Note: the PDK is modified. The flow below ran on IHP SG13G2 with a modified .lib file, in which the cells' delays, pin capacitances and power were randomly rescaled. The results are therefore not those of the original IHP SG13G2. The other PDK files (.lef, .gds, wire RC) are unchanged.

==> config.mk <==
export PLATFORM = ihp-sg13g2
export DESIGN_NAME = pbch_re_demux_ctrl
export DESIGN_NICKNAME = d
export VERILOG_FILES = /design/src/rtl/pbch_re_demux_ctrl.sv
export SDC_FILE = /design/constraint.sdc
export NUM_CORES = 1
export LEC_CHECK = 0
export BUFFER_PORTS_ARGS = -buffer_cell sg13g2_buf_2
export CAP_MARGIN = 10
export CORE_UTILIZATION = 47
export DETAILED_ROUTE_END_ITERATION = 16
export LIB_FILES = /design/modified/sg13g2_stdcell_typ_1p20V_25C.lib
export PLACE_DENSITY = 0.82
export SETUP_SLACK_MARGIN = 0.3
export SYNTH_ARGS = -nofsm -noshare
export SYNTH_HDL_FRONTEND = slang
export SYNTH_SLANG_ARGS = --single-unit
==> constraint.sdc <==
create_clock -name clk -period 1.7 [get_ports clk]
set_clock_uncertainty 0.1 [all_clocks]
set_input_delay 0.085 -clock clk [delete_from_list [all_inputs] [get_ports clk]]
set_output_delay 0.085 -clock clk [all_outputs]
set_load 0.1 [all_outputs]
==> src/rtl/pbch_re_demux_ctrl.sv <==
// pbch_re_demux_ctrl
// Routes the PBCH resource elements of one SSB from the FFT output stream.
// DMRS REs go to the channel-estimation path. Data REs go to the
// serial-to-parallel packer in groups of 3. All other REs are dropped.
// Optional build macro PBCH_RE_CNT_EN adds per-SSB data/DMRS RE counters.
module pbch_re_demux_ctrl #(
  parameter int SERIAL_WIDTH = 32,
  parameter int NUM_SC       = 240,
  parameter int EDGE_SC      = 48
) (
  input  logic                    clk,
  input  logic                    rst,
  input  logic                    start,
  input  logic [1:0]              cell_id_mod4,
  input  logic                    sym_start,
  input  logic                    fft_valid,
  input  logic [SERIAL_WIDTH-1:0] fft_data,
  output logic [SERIAL_WIDTH-1:0] s2p_serial,
  output logic                    s2p_in_valid,
  output logic [1:0]              s2p_parallel_mode,
  output logic [SERIAL_WIDTH-1:0] dmrs_data,
  output logic                    dmrs_valid,
  output logic                    busy,
  output logic                    done,
  output logic                    sym_err
`ifdef PBCH_RE_CNT_EN
  ,
  output logic [8:0]              data_re_cnt,
  output logic [7:0]              dmrs_re_cnt
`endif
);

  localparam int SC_W = $clog2(NUM_SC);

  typedef enum logic [1:0] {
    IDLE,
    WAIT_SYM,
    RUN,
    DONE
  } state_t;

  state_t                  state, state_nxt;
  logic [1:0]              v, v_nxt;
  logic [SC_W-1:0]         sc_cnt, sc_nxt;
  logic [1:0]              sym_cnt, sym_nxt;
  logic [SERIAL_WIDTH-1:0] s2p_serial_nxt, dmrs_data_nxt;
  logic                    s2p_valid_nxt, dmrs_valid_nxt;
  logic                    busy_nxt, done_nxt, err_nxt;
  logic [1:0]              mode_nxt;
  logic                    is_pbch, is_dmrs, frame_bad;

  // Classify the current RE position: which symbols/subcarriers carry PBCH,
  // and whether it lands on the DMRS comb selected by v.
  always_comb begin
    is_pbch = 1'b0;
    case (sym_cnt)
      2'd1, 2'd3: is_pbch = 1'b1;
      2'd2:       is_pbch = (sc_cnt < SC_W'(EDGE_SC)) ||
                            (sc_cnt >= SC_W'(NUM_SC - EDGE_SC));
      default:    is_pbch = 1'b0;
    endcase
    is_dmrs   = (sc_cnt[1:0] == v);
    frame_bad = sym_start ? (sc_cnt != '0) : (sc_cnt == '0);
  end

  // Next-state and next-output logic for the SSB sequencing FSM.
  always_comb begin
    state_nxt      = state;
    v_nxt          = v;
    sc_nxt         = sc_cnt;
    sym_nxt        = sym_cnt;
    s2p_serial_nxt = s2p_serial;
    dmrs_data_nxt  = dmrs_data;
    s2p_valid_nxt  = 1'b0;
    dmrs_valid_nxt = 1'b0;
    busy_nxt       = busy;
    done_nxt       = 1'b0;
    err_nxt        = 1'b0;
    case (state)
      IDLE: begin
        if (start) begin
          v_nxt     = cell_id_mod4;
          busy_nxt  = 1'b1;
          sc_nxt    = '0;
          sym_nxt   = 2'd0;
          state_nxt = WAIT_SYM;
        end
      end
      WAIT_SYM: begin
        // The aligning RE is sc 0 of the PSS symbol, which carries no PBCH.
        if (fft_valid && sym_start) begin
          sym_nxt   = 2'd0;
          sc_nxt    = SC_W'(1);
          state_nxt = RUN;
        end
      end
      RUN: begin
        if (fft_valid) begin
          if (frame_bad) begin
            err_nxt   = 1'b1;
            sym_nxt   = 2'd0;
            sc_nxt    = '0;
            state_nxt = WAIT_SYM;
          end else begin
            if (is_pbch) begin
              if (is_dmrs) begin
                dmrs_valid_nxt = 1'b1;
                dmrs_data_nxt  = fft_data;
              end else begin
                s2p_valid_nxt  = 1'b1;
                s2p_serial_nxt = fft_data;
              end
            end
            if (sc_cnt == SC_W'(NUM_SC - 1)) begin
              sc_nxt  = '0;
              sym_nxt = sym_cnt + 2'd1;
              if (sym_cnt == 2'd3) begin
                state_nxt = DONE;
              end
            end else begin
              sc_nxt = sc_cnt + SC_W'(1);
            end
          end
        end
      end
      DONE: begin
        done_nxt  = 1'b1;
        busy_nxt  = 1'b0;
        sc_nxt    = '0;
        sym_nxt   = 2'd0;
        state_nxt = IDLE;
      end
      default: begin
        state_nxt = IDLE;
        busy_nxt  = 1'b0;
      end
    endcase
    mode_nxt = busy_nxt ? 2'd3 : 2'd0;
  end

  // State, position counters and registered outputs.
  always_ff @(posedge clk or posedge rst) begin
    if (rst) begin
      state             <= IDLE;
      v                 <= 2'd0;
      sc_cnt            <= '0;
      sym_cnt           <= 2'd0;
      s2p_serial        <= '0;
      s2p_in_valid      <= 1'b0;
      s2p_parallel_mode <= 2'd0;
      dmrs_data         <= '0;
      dmrs_valid        <= 1'b0;
      busy              <= 1'b0;
      done              <= 1'b0;
      sym_err           <= 1'b0;
    end else begin
      state             <= state_nxt;
      v                 <= v_nxt;
      sc_cnt            <= sc_nxt;
      sym_cnt           <= sym_nxt;
      s2p_serial        <= s2p_serial_nxt;
      s2p_in_valid      <= s2p_valid_nxt;
      s2p_parallel_mode <= mode_nxt;
      dmrs_data         <= dmrs_data_nxt;
      dmrs_valid        <= dmrs_valid_nxt;
      busy              <= busy_nxt;
      done              <= done_nxt;
      sym_err           <= err_nxt;
    end
  end

`ifdef PBCH_RE_CNT_EN
  // Per-SSB RE counters: cleared when an SSB is armed or restarted after a
  // framing error, held after done until the next start.
  always_ff @(posedge clk or posedge rst) begin
    if (rst) begin
      data_re_cnt <= '0;
      dmrs_re_cnt <= '0;
    end else if ((state == IDLE && start) || sym_err) begin
      data_re_cnt <= '0;
      dmrs_re_cnt <= '0;
    end else begin
      if (s2p_in_valid) data_re_cnt <= data_re_cnt + 9'd1;
      if (dmrs_valid)   dmrs_re_cnt <= dmrs_re_cnt + 8'd1;
    end
  end
`endif

endmodule

==> ihp-sg13g2_excerpts/config.mk <==
# Excerpt of ihp-sg13g2/config.mk
# A value set with ?= is a default, which the design's own settings replace.
export DONT_USE_CELLS += \
sg13g2_lgcp_1 \
sg13g2_sighold \
sg13g2_slgcp_1 \
sg13g2_dfrbp_2
export IO_PLACER_V ?= Metal2
export IO_PLACER_H ?= Metal3
export MIN_ROUTING_LAYER    ?= Metal2
export MAX_ROUTING_LAYER    ?= Metal5
==> ihp-sg13g2_excerpts/tech.lef <==
# Excerpt of ihp-sg13g2/lef/sg13g2_tech.lef
LAYER Metal1
  TYPE ROUTING ;
  DIRECTION HORIZONTAL ;
  PITCH 0.42 ;
  WIDTH 0.16 ;
END Metal1
LAYER Metal2
  TYPE ROUTING ;
  DIRECTION VERTICAL ;
  PITCH 0.48 ;
  WIDTH 0.20 ;
END Metal2
LAYER Metal3
  TYPE ROUTING ;
  DIRECTION HORIZONTAL ;
  PITCH 0.42 ;
  WIDTH 0.20 ;
END Metal3
LAYER Metal4
  TYPE ROUTING ;
  DIRECTION VERTICAL ;
  PITCH 0.48 ;
  WIDTH 0.20 ;
END Metal4
LAYER Metal5
  TYPE ROUTING ;
  DIRECTION HORIZONTAL ;
  PITCH 0.42 ;
  WIDTH 0.20 ;
END Metal5
# Excerpt of ihp-sg13g2/lef/sg13g2_stdcell.lef
SITE CoreSite
  CLASS CORE ;
  SIZE 0.48 BY 3.78 ;
END CoreSite
==> ihp-sg13g2_excerpts/setRC.tcl <==
# Excerpt of ihp-sg13g2/setRC.tcl
# Resistance in kohm and capacitance in pF, per um of wire. Final timing uses extracted values instead.
set_layer_rc -layer Metal2 -resistance 2.53519E-03 -capacitance 1.69121E-04
set_layer_rc -layer Metal3 -resistance 1.54329E-03 -capacitance 1.82832E-04
set_layer_rc -layer Metal4 -resistance 6.31424E-04 -capacitance 1.66454E-04
set_layer_rc -layer Metal5 -resistance 6.84051E-04 -capacitance 8.57431E-05
set_wire_rc -signal -resistance 2.07259E-03 -capacitance 1.73072E-04
set_wire_rc -clock -resistance 2.48603E-03 -capacitance 1.44812E-04
==> ihp-sg13g2_excerpts/modified/cells.lib <==
/* Modified .lib (not the original IHP SG13G2 values) */
/* Excerpt of the modified library that the flow read. It holds, for a selection of cell families,
   the type with the most instances after synthesis of run 1. It also covers part of the worst setup
   path after synthesis of run 1. Some of that path's arcs have their delay table, with only the
   index points near the path's slews and loads. Where several tables fit an arc's edges, the
   slowest sets its delay; tables that set no delay on this path are left out. The other tables are
   samples, cut to their first index points. Everything else is left out. */
/* /design/modified/sg13g2_stdcell_typ_1p20V_25C.lib (modified) */
library (sg13g2_stdcell_typ_1p20V_25C) {
  delay_model : table_lookup;
  capacitive_load_unit (1,pf);
  leakage_power_unit : "1pW";
  time_unit : "1ns";
  voltage_unit : "1V";
  nom_voltage : 1.2;
  power_lut_template (POWER_7x7ds1) {
    variable_1 : input_transition_time;
    variable_2 : total_output_net_capacitance;
  }
  lu_table_template (TIMING_DELAY_7x7ds1) {
    variable_1 : input_net_transition;
    variable_2 : total_output_net_capacitance;
  }
  power_lut_template (passive_POWER_7x1ds1) {
    variable_1 : input_transition_time;
  }
  cell (sg13g2_a21oi_1) {
    area : 9.072;
    cell_leakage_power : 164.847;
    pin (Y) {
      direction : "output";
      function : "!((A1*A2)+B1)";
      max_capacitance : 0.3;
    }
    pin (A1) {
      direction : "input";
      capacitance : 0.00325503;
      rise_capacitance : 0.00322479;
      fall_capacitance : 0.00328527;
    }
    pin (A2) {
      direction : "input";
      capacitance : 0.00329345;
      rise_capacitance : 0.00334349;
      fall_capacitance : 0.00324341;
    }
    pin (B1) {
      direction : "input";
      capacitance : 0.00310855;
      rise_capacitance : 0.0031847;
      fall_capacitance : 0.00303241;
    }
  }
  cell (sg13g2_a21oi_2) {
    area : 14.5152;
    pin (Y) {
      direction : "output";
      function : "!((A1*A2)+B1)";
      max_capacitance : 0.6;
      timing () {
        related_pin : "A2";
        timing_sense : negative_unate;
        timing_type : combinational;
        cell_fall (TIMING_DELAY_7x7ds1) {
          index_1 ("0.174, 0.3294");
          index_2 ("0.001, 0.0468, 0.078");
          values ( \
            "0.0632447, 0.151533, 0.20068", \
            "0.0812417, 0.190435, 0.245283" \
          );
        }
      }
    }
    pin (A1) {
      direction : "input";
      capacitance : 0.00627808;
      rise_capacitance : 0.00621876;
      fall_capacitance : 0.0063374;
    }
    pin (A2) {
      direction : "input";
      capacitance : 0.0065667;
      rise_capacitance : 0.00666507;
      fall_capacitance : 0.00646834;
    }
    pin (B1) {
      direction : "input";
      capacitance : 0.00609132;
      rise_capacitance : 0.00624418;
      fall_capacitance : 0.00593844;
    }
  }
  cell (sg13g2_and2_1) {
    area : 9.072;
    cell_leakage_power : 169.26;
    pin (X) {
      direction : "output";
      function : "(A*B)";
      max_capacitance : 0.3;
      timing () {
        related_pin : "A";
        timing_sense : positive_unate;
        timing_type : combinational;
        cell_rise (TIMING_DELAY_7x7ds1) {
          index_1 ("0.0186, 0.0966");
          index_2 ("0.001, 0.0234, 0.039");
          values ( \
            "0.0457453, 0.0932066, 0.123362", \
            "0.0679562, 0.116089, 0.146192" \
          );
        }
      }
    }
    pin (A) {
      direction : "input";
      capacitance : 0.00246628;
      rise_capacitance : 0.00246804;
      fall_capacitance : 0.00246452;
    }
    pin (B) {
      direction : "input";
      capacitance : 0.00246004;
      rise_capacitance : 0.00251181;
      fall_capacitance : 0.00240826;
    }
  }
  cell (sg13g2_buf_1) {
    area : 7.2576;
    cell_leakage_power : 185.333;
    pin (X) {
      direction : "output";
      function : "A";
      max_capacitance : 0.3;
    }
    pin (A) {
      direction : "input";
      capacitance : 0.00196915;
      rise_capacitance : 0.00199468;
      fall_capacitance : 0.00194362;
    }
  }
  cell (sg13g2_buf_4) {
    area : 14.5152;
    pin (X) {
      direction : "output";
      function : "A";
      max_capacitance : 1.2;
      timing () {
        related_pin : "A";
        timing_sense : positive_unate;
        timing_type : combinational;
        cell_fall (TIMING_DELAY_7x7ds1) {
          index_1 ("0.0186, 0.0966, 0.174");
          index_2 ("0.001, 0.0936");
          values ( \
            "0.0530779, 0.107649", \
            "0.0848683, 0.140297", \
            "0.105846, 0.163048" \
          );
        }
      }
    }
    pin (A) {
      direction : "input";
      capacitance : 0.00322087;
      rise_capacitance : 0.0033575;
      fall_capacitance : 0.00308425;
    }
  }
  cell (sg13g2_buf_8) {
    area : 23.5872;
    pin (X) {
      direction : "output";
      function : "A";
      max_capacitance : 2.4;
      timing () {
        related_pin : "A";
        timing_sense : positive_unate;
        timing_type : combinational;
        cell_fall (TIMING_DELAY_7x7ds1) {
          index_1 ("0.0186, 0.0966");
          index_2 ("0.001, 0.1872");
          values ( \
            "0.0535847, 0.109296", \
            "0.0851683, 0.141908" \
          );
        }
      }
    }
    pin (A) {
      direction : "input";
      capacitance : 0.00745223;
      rise_capacitance : 0.0075767;
      fall_capacitance : 0.00732777;
    }
  }
  cell (sg13g2_dfrbpq_1) {
    area : 48.9888;
    cell_leakage_power : 566.673;
    pin (Q) {
      direction : "output";
      function : "IQ";
      max_capacitance : 0.3;
      timing () {
        related_pin : "CLK";
        timing_sense : non_unate;
        timing_type : rising_edge;
        cell_fall (TIMING_DELAY_7x7ds1) {
          index_1 ("0.0186, 0.0966");
          index_2 ("0.001, 0.0234");
          values ( \
            "0.121885, 0.165203", \
            "0.151596, 0.195014" \
          );
        }
      }
    }
    pin (CLK) {
      direction : "input";
      capacitance : 0.00315744;
      rise_capacitance : 0.00338506;
      fall_capacitance : 0.00289187;
      internal_power () {
        rise_power (passive_POWER_7x1ds1) {
          index_1 ("0.0186, 0.0966, 0.174");
          values ( \
            "0.00751182, 0.00724914, 0.00726709" \
          );
        }
      }
    }
    pin (D) {
      direction : "input";
      capacitance : 0.00161837;
      rise_capacitance : 0.00160686;
      fall_capacitance : 0.00162988;
    }
    pin (RESET_B) {
      direction : "input";
      capacitance : 0.00579879;
      rise_capacitance : 0.00581011;
      fall_capacitance : 0.00578935;
    }
    ff (IQ,IQN) {
      clear : "RESET_B'";
      clocked_on : "CLK";
      next_state : "D";
    }
  }
  cell (sg13g2_inv_1) {
    area : 5.4432;
    cell_leakage_power : 77.4939;
    pin (Y) {
      direction : "output";
      function : "!(A)";
      max_capacitance : 0.3;
      timing () {
        related_pin : "A";
        timing_sense : negative_unate;
        timing_type : combinational;
        cell_rise (TIMING_DELAY_7x7ds1) {
          index_1 ("0.0186, 0.0966");
          index_2 ("0.001, 0.0234");
          values ( \
            "0.0183026, 0.0755582", \
            "0.0354517, 0.113367" \
          );
        }
      }
    }
    pin (A) {
      direction : "input";
      capacitance : 0.00223661;
      rise_capacitance : 0.00227698;
      fall_capacitance : 0.00219625;
    }
  }
  cell (sg13g2_mux2_1) {
    area : 18.144;
    cell_leakage_power : 428.63;
    pin (X) {
      direction : "output";
      function : "(!S*A0)+(S*A1)";
      max_capacitance : 0.3;
      timing () {
        related_pin : "S";
        timing_sense : negative_unate;
        timing_type : combinational;
        when : "(A0 * !A1)";
        cell_fall (TIMING_DELAY_7x7ds1) {
          index_1 ("0.0186, 0.0966");
          index_2 ("0.001, 0.0234");
          values ( \
            "0.15524, 0.229246", \
            "0.192631, 0.266557" \
          );
        }
      }
      internal_power () {
        related_pin : "S";
        rise_power (POWER_7x7ds1) {
          index_1 ("0.0186, 0.0966");
          index_2 ("0.001, 0.0234");
          values ( \
            "0.00599067, 0.00624186", \
            "0.00593038, 0.00616884" \
          );
        }
      }
    }
    pin (A0) {
      direction : "input";
      capacitance : 0.00275274;
      rise_capacitance : 0.00279478;
      fall_capacitance : 0.0027107;
    }
    pin (A1) {
      direction : "input";
      capacitance : 0.00285576;
      rise_capacitance : 0.00289763;
      fall_capacitance : 0.0028139;
    }
    pin (S) {
      direction : "input";
      capacitance : 0.00499981;
      rise_capacitance : 0.00504562;
      fall_capacitance : 0.00495399;
    }
  }
  cell (sg13g2_nand2_1) {
    area : 7.2576;
    cell_leakage_power : 122.681;
    pin (Y) {
      direction : "output";
      function : "!(A*B)";
      max_capacitance : 0.3;
      timing () {
        related_pin : "A";
        timing_sense : negative_unate;
        timing_type : combinational;
        cell_rise (TIMING_DELAY_7x7ds1) {
          index_1 ("0.0186, 0.0966, 0.174");
          index_2 ("0.001, 0.0234");
          values ( \
            "0.0247626, 0.0946777", \
            "0.0476391, 0.141169", \
            "0.0590554, 0.178006" \
          );
        }
      }
    }
    pin (A) {
      direction : "input";
      capacitance : 0.00277049;
      rise_capacitance : 0.00281053;
      fall_capacitance : 0.00273045;
    }
    pin (B) {
      direction : "input";
      capacitance : 0.002859;
      rise_capacitance : 0.00297219;
      fall_capacitance : 0.00274579;
    }
  }
  cell (sg13g2_nor2_1) {
    area : 7.2576;
    cell_leakage_power : 92.8743;
    pin (Y) {
      direction : "output";
      function : "!(A+B)";
      max_capacitance : 0.3;
    }
    pin (A) {
      direction : "input";
      capacitance : 0.0026758;
      rise_capacitance : 0.00265072;
      fall_capacitance : 0.00270088;
    }
    pin (B) {
      direction : "input";
      capacitance : 0.00256877;
      rise_capacitance : 0.00263364;
      fall_capacitance : 0.0025039;
    }
  }
  cell (sg13g2_nor4_2) {
    area : 21.7728;
    pin (Y) {
      direction : "output";
      function : "!(A+B+C+D)";
      max_capacitance : 0.6;
      timing () {
        related_pin : "B";
        timing_sense : negative_unate;
        timing_type : combinational;
        cell_rise (TIMING_DELAY_7x7ds1) {
          index_1 ("0.0186, 0.0966");
          index_2 ("0.001, 0.0468, 0.078");
          values ( \
            "0.131938, 0.472699, 0.701497", \
            "0.163397, 0.505806, 0.735061" \
          );
        }
      }
    }
    pin (A) {
      direction : "input";
      capacitance : 0.00506781;
      rise_capacitance : 0.00500927;
      fall_capacitance : 0.00512635;
    }
    pin (B) {
      direction : "input";
      capacitance : 0.0050311;
      rise_capacitance : 0.00501583;
      fall_capacitance : 0.00504636;
    }
    pin (C) {
      direction : "input";
      capacitance : 0.00499141;
      rise_capacitance : 0.00501613;
      fall_capacitance : 0.00496669;
    }
    pin (D) {
      direction : "input";
      capacitance : 0.00486989;
      rise_capacitance : 0.00503244;
      fall_capacitance : 0.00470735;
    }
  }
  cell (sg13g2_o21ai_1) {
    area : 9.072;
    cell_leakage_power : 253.28;
    pin (Y) {
      direction : "output";
      function : "!((A1+A2)*B1)";
      max_capacitance : 0.3;
      timing () {
        related_pin : "A1";
        timing_sense : negative_unate;
        timing_type : combinational;
        cell_rise (TIMING_DELAY_7x7ds1) {
          index_1 ("0.0186, 0.0966, 0.174");
          index_2 ("0.001, 0.0234, 0.039");
          values ( \
            "0.0761993, 0.254935, 0.377322", \
            "0.108697, 0.291876, 0.414586", \
            "0.129828, 0.323492, 0.446651" \
          );
        }
      }
      internal_power () {
        related_pin : "B1";
        rise_power (POWER_7x7ds1) {
          index_1 ("0.0186, 0.0966");
          index_2 ("0.001, 0.0234");
          values ( \
            "0.00141543, 0.00184466", \
            "0.00128725, 0.0016474" \
          );
        }
      }
    }
    pin (A1) {
      direction : "input";
      capacitance : 0.00354013;
      rise_capacitance : 0.00363739;
      fall_capacitance : 0.00344287;
    }
    pin (A2) {
      direction : "input";
      capacitance : 0.00350763;
      rise_capacitance : 0.00370392;
      fall_capacitance : 0.00331134;
    }
    pin (B1) {
      direction : "input";
      capacitance : 0.00337011;
      rise_capacitance : 0.0034646;
      fall_capacitance : 0.00327562;
    }
  }
  cell (sg13g2_or3_1) {
    area : 12.7008;
    cell_leakage_power : 220.681;
    pin (X) {
      direction : "output";
      function : "(A+B+C)";
      max_capacitance : 0.3;
      timing () {
        related_pin : "B";
        timing_sense : positive_unate;
        timing_type : combinational;
        cell_fall (TIMING_DELAY_7x7ds1) {
          index_1 ("0.0186, 0.0966");
          index_2 ("0.001, 0.0234");
          values ( \
            "0.0960803, 0.15232", \
            "0.117204, 0.173645" \
          );
        }
      }
    }
    pin (A) {
      direction : "input";
      capacitance : 0.00212727;
      rise_capacitance : 0.00213594;
      fall_capacitance : 0.0021186;
    }
    pin (B) {
      direction : "input";
      capacitance : 0.00207266;
      rise_capacitance : 0.00210279;
      fall_capacitance : 0.00204252;
    }
    pin (C) {
      direction : "input";
      capacitance : 0.00197053;
      rise_capacitance : 0.0020495;
      fall_capacitance : 0.00189156;
    }
  }
  cell (sg13g2_xor2_1) {
    area : 14.5152;
    cell_leakage_power : 317.885;
    pin (X) {
      direction : "output";
      function : "(A^B)";
      max_capacitance : 0.3;
      timing () {
        related_pin : "A";
        timing_sense : non_unate;
        timing_type : combinational;
        cell_rise (TIMING_DELAY_7x7ds1) {
          index_1 ("0.0186, 0.0966, 0.174");
          index_2 ("0.001, 0.0234");
          values ( \
            "0.0552026, 0.179227", \
            "0.0820992, 0.210341", \
            "0.098559, 0.236532" \
          );
        }
      }
    }
    pin (A) {
      direction : "input";
      capacitance : 0.0064347;
      rise_capacitance : 0.00651129;
      fall_capacitance : 0.00635811;
    }
    pin (B) {
      direction : "input";
      capacitance : 0.00575188;
      rise_capacitance : 0.00584278;
      fall_capacitance : 0.00566098;
    }
  }
}
(results with the modified .lib)
The excerpt's cells in the synthesized netlist of run 1.
Cells by type: dfrbpq_1 (number 83, total area 4066.1 sq um); mux2_1 (number 69, total area 1251.9 sq um); o21ai_1 (number 14, total area 127.0 sq um); and2_1 (number 11, total area 99.8 sq um); a21oi_1 (number 9, total area 81.6 sq um); nand2_1 (number 9, total area 65.3 sq um); buf_1 (number 8, total area 58.1 sq um); nor2_1 (number 7, total area 50.8 sq um); inv_1 (number 6, total area 32.7 sq um); buf_8 (number 5, total area 117.9 sq um); nor4_2 (number 3, total area 65.3 sq um); xor2_1 (number 2, total area 29.0 sq um); or3_1 (number 2, total area 25.4 sq um); a21oi_2 (number 1, total area 14.5 sq um); buf_4 (number 1, total area 14.5 sq um); other types (10) (number 24, total area 273.9 sq um); total (number 254, total area 6373.9 sq um).

Slew, load and delay along the worst setup path after synthesis of run 1. No wires, ideal clock.

Kind: reg-to-reg. Clock arrival at the launching flip-flop: 0.0000 ns.

Arcs: dfrbpq_1 (arc CLK to Q, transitions rise to fall, input transition 0.0000 ns, fanout 1, load capacitance 0.0073 pF, cell delay 0.1270 ns, arrival at the output 0.1270 ns); buf_8 (arc A to X, transitions fall to fall, input transition 0.0258 ns, fanout 8, load capacitance 0.0270 pF, cell delay 0.0643 ns, arrival at the output 0.1913 ns); nor4_2 (arc B to Y, transitions fall to rise, input transition 0.0220 ns, fanout 3, load capacitance 0.0117 pF, cell delay 0.2128 ns, arrival at the output 0.4041 ns); a21oi_2 (arc A2 to Y, transitions rise to fall, input transition 0.2002 ns, fanout 6, load capacitance 0.0141 pF, cell delay 0.0925 ns, arrival at the output 0.4966 ns); or3_1 (arc B to X, transitions fall to fall, input transition 0.0642 ns, fanout 1, load capacitance 0.0031 pF, cell delay 0.1137 ns, arrival at the output 0.6103 ns); buf_4 (arc A to X, transitions fall to fall, input transition 0.0260 ns, fanout 4, load capacitance 0.0154 pF, cell delay 0.0646 ns, arrival at the output 0.6748 ns); nor4_2 (arc C to Y, transitions fall to rise, input transition 0.0230 ns, fanout 6, load capacitance 0.0379 pF, cell delay 0.3898 ns, arrival at the output 1.0646 ns); buf_8 (arc A to X, transitions rise to rise, input transition 0.4604 ns, fanout 10, load capacitance 0.0505 pF, cell delay 0.1674 ns, arrival at the output 1.2320 ns); mux2_1 (arc S to X, transitions rise to fall, input transition 0.0472 ns, fanout 1, load capacitance 0.0016 pF, cell delay 0.1710 ns, arrival at the output 1.4030 ns).

Arrival time: 1.4030 ns. Data required time: 1.4999 ns. Setup slack: 0.0969 ns.

(results with the modified .lib)
==> out/summary.md, run 1 <==
The run finished, with violations left. The checks that failed: fanout limit. The share of total power dissipated in combinational logic is 14.7%.

Based on the critical path, the design can be clocked at up to 0.7467 GHz. The analysis attributes to net switching a power of 953.5 uW. For the max-fanout violation count, the log shows 1. The actual slew at the worst max-slew pin was 0.4015 ns; the highest ir drop seen on vdd was 5695 uV. Averaged over all synthesized cells, the footprint is 25.09 um^2. The first-pass GRT wire length is 21540 um.

The worst relative slew slack is 83.99%. The fraction of final layout cells with drive strength greater than 1 works out to 36.91%. After detailed routing, the number of remaining DRC violations is 0. The initial DRC count came out at 169.

Critical path data required time: 1.76 ns. In the final timing run, aggregate negative setup slack is 0 ns. Total of max-cap violations: 0. In this run, CTS created clock tree buffers numbering 17. The via count of the first global-routing pass was 2892; the post-synthesis to final-layout area growth was 39.51%.

The final routed wire length divided by cell count was 30.26 um. The area of the core region was 0.01317 mm^2. The tools report the fraction of the yosys area taken by sequential cells as 63.79%.

Setup repair after global routing could not meet its margin everywhere. The pre-antenna-repair detailed-routing pass consisted of 6 iterations. The cell occurring most often along the worst timing path was sg13g2_nor4_2.

The static leakage is 413.0 nW, and the switching share of total power is 24.15%. The most common cell after layout, fill and taps aside was sg13g2_buf_2. The critical path crosses 8 cells after its start point.

The fraction of the cycle the final worst path needs was 78.78%; the total length of routed wires was 14100 um. In the routed layout, each cell is associated on average with a via count of 5.805. For the share of total power in sequential cells, the log shows 48.6%. Routability-driven placement finished with a final weighted congestion of 0.5670.

Power spread over the standard cell area amounts to 443.9 mW/mm^2. In the layout the commonest cells are sg13g2_buf_2, sg13g2_dfrbpq_1, sg13g2_mux2_1. The clock passes through at most 2 buffers. The number of unique standard cell types used by synthesis was 25; the biggest fanout along the worst timing path was 7.

Sort of element at the start of the critical path: a flop. The compound-gate portion of the synthesized area works out to 4.639%. Main combinational cell family by area after synthesis: multiplexers. The synthesized cell area is 0.006374 mm^2. The capturing element type of the critical path is a flop. The share of synthesized cell area in and, or, nand and nor gates is 7.970%. The class of the tightest hold or removal check is primary input to flop. The detail route stage leaves a number of antenna-violating nets equal to 0.

The floorplan has 30 rows. The number of endpoints failing setup at the final stage is 0. Counting flops and latches in the post-synthesis netlist gives 83. The flow inserted 0 tap cells. Buffers placed on the I/O ports in this run total 109.

The die is 151.5 um tall. The number of buffers and inverters on the critical path was 3; the total vias in the final route was 2705. Global routing consumed, over all layers together, 8.276% of the routing resources. Measured against the total synthesized area, the mux share comes to 19.64%. Grouping stages by cell kind, the critical path spends the most delay in simple AND/OR/NAND/NOR gates. The final-report hold violation count is 0.

The endpoint arrival time on the critical path is 1.40 ns, and the H-tree depth is 4. The worst setup path is of the flop to flop kind. The antenna cell count came out at 0. Entering global routing, the biggest net connects 17 pins. The critical path goes through nor4_2 > buf_2 > a21oi_2 > or3_1 > nor4_2 > buf_4 > buf_8 > mux2_1. The layout net count is 492, and the synthesized-area fraction occupied by xor and xnor cells is 0.4555%. TritonCTS built the clock tree. For this run, the slowest stage of the critical path takes 0.18 ns. The count of warnings emitted by yosys was 1.

The tools report the count of mapped cells out of synthesis as 254. The total half-perimeter wirelength after legalization and detailed placement came out at 9749 um. The die is 151.5 um wide.

The synthesized net count is 293, and the clock edge transition at the registers on the reported setup and hold paths is 0.03 ns. The starting utilization of the core area is 48.39%. Number of top-level pins: 110. The final count of pins violating max slew was 0; the overall overflow remaining after global route was 0. The area of the die came out at 0.02294 mm^2. Cell internal power was estimated by the tool at 2.994 mW. The slowest cell on the critical path is sg13g2_mux2_1. The tree is rooted in a sg13g2_buf_4. The worst hold path was traced through 4 stages. The tools report the initial antenna violation count as 0.

Clock tree synthesis found a total of 83 sinks. At the later pin of the worst-skew pair, clock insertion delay measures 0.26 ns. Counting cells, the worst reg-to-reg path comes to 8. Overall power consumption after layout is estimated at 3.948 mW. After layout, the minimum clock period comes to 1.339 ns.

In this run, the clock network consumes 36.7% of the power.
==> per-stage QoR <==
step | utilization (%) | hold slack (ns) | std cells | area, um^2 | worst slack [ns]
after detailed placement | 56.02 | 0.1277 | 374 | 7379 | 0.1298
after floorplan | - | 0.09601 | 254 | 6396 | 0.1843
after global placement | 56.02 | 0.1226 | 374 | 7379 | 0.2177
after global routing | 67.51 | 0.09867 | 466 | 8892 | 0.2604
final | 67.51 | 0.08533 | 466 | 8892 | 0.3608
after CTS | 66.85 | 0.07530 | 458 | 8805 | 0.3053
==> power by group through the flow <==
stage	clock network (mW)	logic, mW	registers, mW
finish	1.45	0.580	1.92
global route	1.55	0.637	1.92
CTS	1.47	0.558	1.93
detailed placement	0	0.469	1.94
global placement	0	0.460	1.94
floorplan	0	0.361	1.96
==> flip-flops by register name (all words and copies together) (netlist names), 2 cells and up <==
| name | count |
|---|---|
| sc_cnt | 8 |
| v | 2 |
| state | 2 |
| s2p_serial | 32 |
| sym_cnt | 2 |
| dmrs_data | 32 |
==> path summary, 6_finish.rpt <==
check,start,endpoint,slack (ns)
setup / recovery,sc_cnt[6]$_DFFE_PP0P_,dmrs_data[4]$_DFFE_PP0P_,0.36
max in group asynchronous,rst,dmrs_data[10]$_DFFE_PP0P_,0.69
setup reg to reg,sc_cnt[6]$_DFFE_PP0P_,dmrs_data[4]$_DFFE_PP0P_,0.36
min in group asynchronous,rst,sc_cnt[6]$_DFFE_PP0P_,0.27
hold reg to reg,state[0]$_DFFE_PP0P_,done$_DFF_PP0_,0.13
hold / removal,start,s2p_parallel_mode[0]$_DFFE_PP0P_,0.09
==> worst reg2reg max path, stage delays in order (launching register included) <==
cell	delay, ns
sg13g2_dfrbpq_2	0.16
sg13g2_nor4_2	0.16
sg13g2_buf_2	0.10
sg13g2_a21oi_2	0.04
sg13g2_or3_1	0.13
sg13g2_nor4_2	0.14
sg13g2_buf_4	0.15
sg13g2_buf_8	0.08
sg13g2_mux2_1	0.18
==> cell families (layout without fill, tap and decap cells) <==
logic type             Yosys count  count (layout)
flip-flops                      83              83
AO/OA/AOI/OAI                   30              30
AND/OR/NAND/NOR                 50              50
XOR/XNOR                         2               2
buffers and inverters           20             232
multiplexers                    69              69
==> routing by layer <==
layer / routed length (um) / GRT usage [%] / share of wire (%)
Metal2: 7608 / 20.92 / 54
Metal3: 6218 / 13.00 / 44
Metal4: 267 / 0.1577 / 1.9
Metal5: 7 / 0 / 0.050
==> Yosys cell counts <==
cell	number	area share, %
sg13g2_nand2_1	9	1.0
sg13g2_buf_4	1	0.23
sg13g2_nor4_1	4	0.68
sg13g2_a21o_1	4	0.80
sg13g2_nor2_1	7	0.80
sg13g2_xor2_1	2	0.46
sg13g2_nand2b_1	2	0.28
sg13g2_nor4_2	3	1.0
sg13g2_buf_1	8	0.91
sg13g2_or3_1	2	0.40
sg13g2_and4_1	2	0.46
sg13g2_or4_1	1	0.23
sg13g2_nor2b_1	4	0.57
sg13g2_inv_1	6	0.51
sg13g2_nor3_2	1	0.26
sg13g2_and2_1	11	1.6
sg13g2_a21oi_2	1	0.23
sg13g2_dfrbpq_1	83	64
sg13g2_buf_8	5	1.9
sg13g2_o21ai_1	14	2.0
sg13g2_nor3_1	2	0.28
sg13g2_a21oi_1	9	1.3
sg13g2_a22oi_1	2	0.34
sg13g2_mux2_1	69	20
sg13g2_and3_1	2	0.40
==> layout make-up <==
type | instances | area [um^2]
multi-input cells | 151 | 2094
inverters | 6 | 34.47
flip-flops and latches | 83 | 4082
repair buffers | 194 | 2087
fillers | 535 | 4280
clock buffers | 32 | 595.1
==> what timing repair did <==
| item | CTS | global route |
|---|---|---|
| setup buffers | 15 | 8 |
| pin swaps | 5 | 3 |
| gates resized for setup | 22 | 6 |
| hold buffers | 37 | 0 |
| endpoints found under the hold margin | 69 | 0 |
| endpoints found under the setup margin | 57 | 63 |
Note: power is estimated with default switching activity, not from simulation.
==> run 2: changes to the inputs <==
==> constraint.sdc (replaced) <==
create_clock -name clk -period 1.1 [get_ports clk]
set_clock_uncertainty 0.1 [all_clocks]
set_input_delay 0.055 -clock clk [delete_from_list [all_inputs] [get_ports clk]]
set_output_delay 0.055 -clock clk [all_outputs]
set_load 0.1 [all_outputs]
(results with the modified .lib)
==> run 2 against run 1 <==
  * The run ends with hold timing, fanout limit, setup timing unresolved
  * Global-route usage increased by 0.41 points
  * Core utilization is 5.7 points higher
  * Highest routed layer unchanged
  * Wire length increased by 16%
  * Largest power group unchanged
==> out/summary.md, run 2 (synthesis gave the netlist of run 1 again) <==
In this run the core area contains 30 standard-cell rows. The logs give 4 for the number of detailed-routing iterations run before antenna repair and -0.29 ns for the worst setup slack for register-to-register paths. In the final design database the tool counted 531 nets.

The max-fanout violation count was 1. The critical path in this run is classified as flop to flop. The starting utilization of the core area is 48.39%. The per-cell via count in the routed design is 5.992.

The worst setup path is captured at a flop. The final count of pins violating max slew was 0. Most common cell after layout, fill and taps aside: sg13g2_buf_2. The design received a total of 0 well taps at floorplan.

The worst-case IR drop observed on VDD is 6535 uV. After legalization and detailed placement, the total HPWL measured 10480 um. In this run the horizontal extent of the chip is 151.5 um. Dividing the detail-routed wire length by the instance count gives 32.43 um. After global routing the overflow that remains totals 0. The endpoint arrival time on the critical path came out at 1.45 ns. The class of the tightest hold or removal check was primary input to flop. The post-synthesis to final-layout area growth was 51.32%; the worst-skew pair later-pin latency was 0.26 ns. In this run the static leakage power is 399.7 nW. In this run, post-CTS hold repair placed 37 buffers. The core region is 0.01317 mm^2. The overall fraction of global-route tracks in use is 8.690%, and the final core area utilization is 73.22%. The slowest cell on the critical path was sg13g2_nor4_2. Summing all placed instances gives a cell area of 0.007746 mm^2. After detailed routing, the number of remaining DRC violations is 0. In this run the remaining antenna-violating nets after routing total 0.

The clock edge transition at the registers on the reported setup and hold paths works out to 0.03 ns. In the final layout, the registers with the most flip-flops are dmrs_data: 32 flops, s2p_serial: 32 flops, sc_cnt: 8 flops. The worst-case setup margin in the final layout is -0.2905 ns. Measured along the y axis, the die boundary spans 151.5 um.

The number of antenna diodes in the final layout is 0. The depth of the worst register-to-register path was 7; the final non-filler cell area was 0.009645 mm^2. At the end of routability-driven placement, the weighted congestion stood at 0.5815. During placement, the flow inserted port buffers numbering 109.

The flow ran to the end, but the final reports show violations. The tools report the largest buffer count on any clock path as 2. In the layout the commonest cells are sg13g2_buf_2, sg13g2_dfrbpq_1, sg13g2_mux2_1.

The pin count of the biggest net entering global routing is 17, and the worst relative slew slack is 90.90%. Counting instances, the worst hold path has a depth of 4. The worst path uses 126.4% of the clock period. The die covers 0.02294 mm^2. Setup repair after global routing could not meet its margin everywhere. Walking the worst path, the cells encountered are nor4_2 > a21oi_2 > or3_1 > nor4_2 > buf_4 > buf_8 > mux2_1. Dividing total power by cell area gives a power density of 668.5 mW/mm^2.

On the worst path, the slowest cell contributes a delay of 0.23 ns. For this run, the top clock speed supported by timing is 0.7192 GHz. TritonCTS built the clock tree. Pin placement for this block handled 110 I/O pins. For this block, the routed nets add up to 16380 um of wire.

The logs give 4 for the H-tree depth and 1 for the final-report hold violation count. Detailed routing inserted a total of 3026 vias. The checks that failed: hold timing, fanout limit, setup timing. After routing, the total negative slack on setup checks comes to -17.76 ns.

The tools report the initial DRC count as 215. STA classifies the critical path startpoint as a flop. STA puts the critical path data required time at 1.16 ns. Across the run, the number of max-cap violations was 0.

The clock net in this run drives a total of 83 sinks. The tools report the via count of the first global-routing pass as 3023. By instance count, the cell type seen most on the critical path is sg13g2_nor4_2. The number of clock buffers added by TritonCTS is 17.

At the pin with the least slew margin, the transition time is 0.2281 ns. For the finished layout, the period the worst path requires is 1.390 ns. The number of endpoints failing setup at the final stage is 77, and the initial antenna violation count is 0.

The tools report the post-route worst hold slack as -0.03611 ns. Biggest fanout along the worst timing path: 5. Clock tree synthesis selected as its root buffer the cell sg13g2_buf_4. Cells with a size suffix above 1 make up 41.58% of the layout.

First-pass GRT wire length: 22500 um.
[run 2: worst paths after layout]
kind,start,end
min,fft_valid,sym_err$_DFF_PP0_
min reg2reg,sym_cnt[0]$_DFFE_PP0P_,sym_cnt[0]$_DFFE_PP0P_
min in group asynchronous,rst,dmrs_data[21]$_DFFE_PP0P_
max in group asynchronous,rst,dmrs_data[18]$_DFFE_PP0P_
max reg2reg,sc_cnt[6]$_DFFE_PP0P_,dmrs_data[1]$_DFFE_PP0P_
max,sc_cnt[6]$_DFFE_PP0P_,dmrs_data[1]$_DFFE_PP0P_
[run 2: layer usage]
metal	up-vias	wire [um]	global-route usage (%)
Metal1	1458	-	-
Metal3	101	6580	13.27
Metal2	1462	9184	22.63
Metal5	-	18	0
Metal4	5	592	0
[run 2: area by class of cell]
type / count / area (um^2)
sequential: 83 / 4079
inverter: 6 / 43.55
multi-input combinational: 151 / 2154
timing repair buffer: 233 / 2774
clock buffer: 32 / 595.1
fill: 477 / 3527
[run 2: power breakdown]
part | internal [mW] | switching [mW] | total, mW
registers | 2.89 | 0.0596 | 2.95
clock network | 1.40 | 0.867 | 2.26
logic | 0.532 | 0.700 | 1.23
[run 2: timing repair]
item,4_1_cts,5_1_grt
endpoints found under the setup margin,81,99
resized for setup,48,35
setup buffers,10,9
pin swaps,11,11
endpoints found under the hold margin,69,1
[run 2: critical path, delay by kind of cell, from the launching register on]
kind                   cells  cell delay (ns)
DFF                        1             0.15
muxes                      1             0.19
buffers and inverters      2             0.23
AOI/OAI and AO/OA          1             0.08
and+or+nand+nor            3             0.54
[run 2: metrics by stage]
stage	instances	total power, mW	setup slack [ns]	hold WS, ns
after global routing	505	6.683	-0.3602	-0.03942
final	505	6.448	-0.2905	-0.03611
after global placement	417	3.847	-0.2119	0.1281
after floorplan	254	3.626	-0.4151	0.06601
after CTS	496	6.264	-0.2195	-0.05506
after detailed placement	417	3.877	-0.2617	0.1333
==> run 3: changes to the inputs <==
==> constraint.sdc (replaced) <==
create_clock -name clk -period 1.1 [get_ports clk]
set_clock_uncertainty 0.1 [all_clocks]
set_input_delay 0.055 -clock clk [delete_from_list [all_inputs] [get_ports clk]]
set_output_delay 0.055 -clock clk [all_outputs]
set_load 0.05 [all_outputs]
(results with the modified .lib)
==> run 3 against run 2 <==
  * Clock power down 2%
  * Final area is 1.0% higher
  * Fmax decreased by 1.1%
  * The run still ends with hold timing, fanout limit, setup timing unresolved
  * Core utilization grew 0.74 points
  * Register-to-register slack got worse by 0.02 ns
  * Critical endpoint is now s2p_serial[29]$_DFFE_PP0P_
==> out/summary.md, run 3 (synthesis gave the netlist of run 1 again) <==
The run finished, with violations left. The checks that failed: hold timing, fanout limit, setup timing. The clock edge transition at the registers on the reported setup and hold paths was 0.03 ns; the pre-CTS worst setup slack was -0.2475 ns. The final critical path takes up 127.8% of the cycle. CTS saw 83 sinks.

After detailed routing, the number of remaining DRC violations is 0. The tools report the area of the die as 0.02294 mm^2. The overall fraction of global-route tracks in use came out at 8.690%.

Path type of the worst setup path: flop to flop. The worst setup path is captured at a flop. The congestion estimate from routability-driven global placement came to 0.5672.

The power per unit of standard cell area is 652.2 mW/mm^2, and the total of max-cap violations is 0. Walking the worst path, the cells encountered are nor4_2 > buf_1 > buf_2 > and3_1 > or3_1 > buf_1 > nor3_2 > buf_2 > buf_16 > buf_16 > mux2_1. The worst-case setup margin in the final layout is -0.3056 ns, and the standard cell area after detailed placement is 0.007755 mm^2.

The final-report hold violation count was 1. The number of detailed-routing iterations run before antenna repair was 4; the total length of routed wires was 15580 um. In the final layout, the registers with the most flip-flops are dmrs_data: 32 flops, s2p_serial: 32 flops, sc_cnt: 8 flops. Once detailed placement completed, the half-perimeter wirelength came to 10210 um. The logs give 6.354 mW for the total power draw and 4 for the H-tree depth. The clock reaches the later pin of the worst-skew pair after 0.26 ns. The overall overflow remaining after global route was 0; the number of endpoints failing setup at the final stage was 78. Total vias in the final route: 2899. Once layout is done, the placed cells without fillers occupy 0.009743 mm^2. Hold repair after CTS inserted 39 buffers. The per-cell via count in the routed design is 5.673, and the initial antenna violation count is 0. The longest clock path from root to sink contains 2 buffers. Data on the critical path is required at its endpoint by 1.17 ns.

The largest individual stage delay along the critical path comes from the cell sg13g2_nor4_2. The path class of the tightest hold or removal check is primary input to flop. Cells with a size suffix above 1 make up 40.31% of the layout.

Area of the core region: 0.01317 mm^2. Highest ir drop seen on vdd: 16190 uV. The tools report the pin count of the biggest net entering global routing as 17.

The static leakage was 398.4 nW. TritonCTS built the clock tree. For this run, the top clock speed supported by timing is 0.7114 GHz. Dividing the detail-routed wire length by the instance count gives 30.48 um.

CTS root buffer: sg13g2_buf_4. Setup repair after global routing could not meet its margin everywhere. The antenna cell count came out at 0. In this run the core area contains 30 standard-cell rows. The post-synthesis to final-layout area growth is 52.86%. After the first detailed-routing iteration, the DRC count stood at 240.

For the final routed database, the setup TNS stands at -20.15 ns. The post-route worst hold slack was -0.01830 ns; the actual slew at the worst max-slew pin was 0.2469 ns. Number of top-level pins: 110. The max-fanout violation count is 1. The floorplan step set the die width to 151.5 um. The library cells used most frequently in the layout, excluding fill and tap cells, are sg13g2_buf_2, sg13g2_dfrbpq_1, sg13g2_mux2_1. The number of clock buffers inserted by TritonCTS was 17; the first-pass GRT wire length was 22230 um.

Leaving out fill and tap cells, the most frequent cell in the layout is sg13g2_buf_2. The run gives 0 as the number of tapcells. The worst setup path is launched from a flop. Port buffering added 109 buffers.

The layout net count is 539, and the starting utilization of the core area is 48.39%. The final count of pins violating max slew is 0, and the worst relative slew slack is 90.15%. The tools report the via count of the first global-routing pass as 2912.

The detail route stage leaves a number of antenna-violating nets equal to 0. The biggest cell delay along the critical path is 0.23 ns, and the endpoint arrival time on the critical path is 1.47 ns. After layout, the minimum clock period comes to 1.406 ns. Along the worst path, the maximum fanout reaches 8. The height of the die came out at 151.5 um.
==> run 3: layout make-up <==
cell class                      count  area (um^2)
Clock buffer                       30        580.6
Fill cell                         478         3429
Inverter                            6        38.10
Multi-Input combinational cell    151         2165
Sequential cell                    83         4077
Timing Repair Buffer              241         2883
==> run 3: what timing repair did <==
| action | in CTS | in global routing |
|---|---|---|
| gates resized for setup | 53 | 21 |
| setup endpoints to repair | 81 | 105 |
| setup buffers | 13 | 10 |
| endpoints found under the hold margin | 75 | 1 |
| pin swaps | 16 | 14 |
==> run 3: routing by layer <==
| layer | GRT usage, % | wire, um |
|---|---|---|
| Metal5 | 0 | 0 |
| Metal2 | 23.26 | 9067 |
| Metal3 | 12.79 | 6184 |
| Metal4 | 0 | 323 |
==> run 3: stage by stage <==
stage / util [%] / cells / hold WS (ns)
6_report: 73.97 / 511 / -0.01830
5_1_grt: 73.97 / 511 / -0.01465
4_1_cts: 71.85 / 501 / -0.06231
3_5_place_dp: 58.87 / 419 / 0.1327
3_3_place_gp: 58.87 / 419 / 0.1283
2_1_floorplan: - / 254 / 0.06601
==> run 3: path summary, 6_finish.rpt <==
path	cells past startpoint	end	from	slack, ns
min	4	sym_err$_DFF_PP0_	fft_valid	-0.02
min in group asynchronous	3	dmrs_data[8]$_DFFE_PP0P_	rst	0.03
min reg2reg	1	sym_cnt[0]$_DFFE_PP0P_	sym_cnt[0]$_DFFE_PP0P_	0.16
max reg2reg	11	s2p_serial[29]$_DFFE_PP0P_	sc_cnt[7]$_DFFE_PP0P_	-0.31
max in group asynchronous	5	s2p_serial[19]$_DFFE_PP0P_	rst	0.34
max	11	s2p_serial[29]$_DFFE_PP0P_	sc_cnt[7]$_DFFE_PP0P_	-0.31
==> run 3: critical path, delay by kind of cell (launching register included) <==
kind,cells,cell delay (ns)
muxes,1,0.16
and+or+nand+nor,4,0.43
DFF,1,0.15
buffers and inverters,6,0.48
==> run 3: where the power goes <==
part | switching (mW) | total [mW] | internal, mW
Combinational | 0.653 | 1.19 | 0.537
Sequential | 0.0533 | 2.95 | 2.89
Clock | 0.842 | 2.22 | 1.38
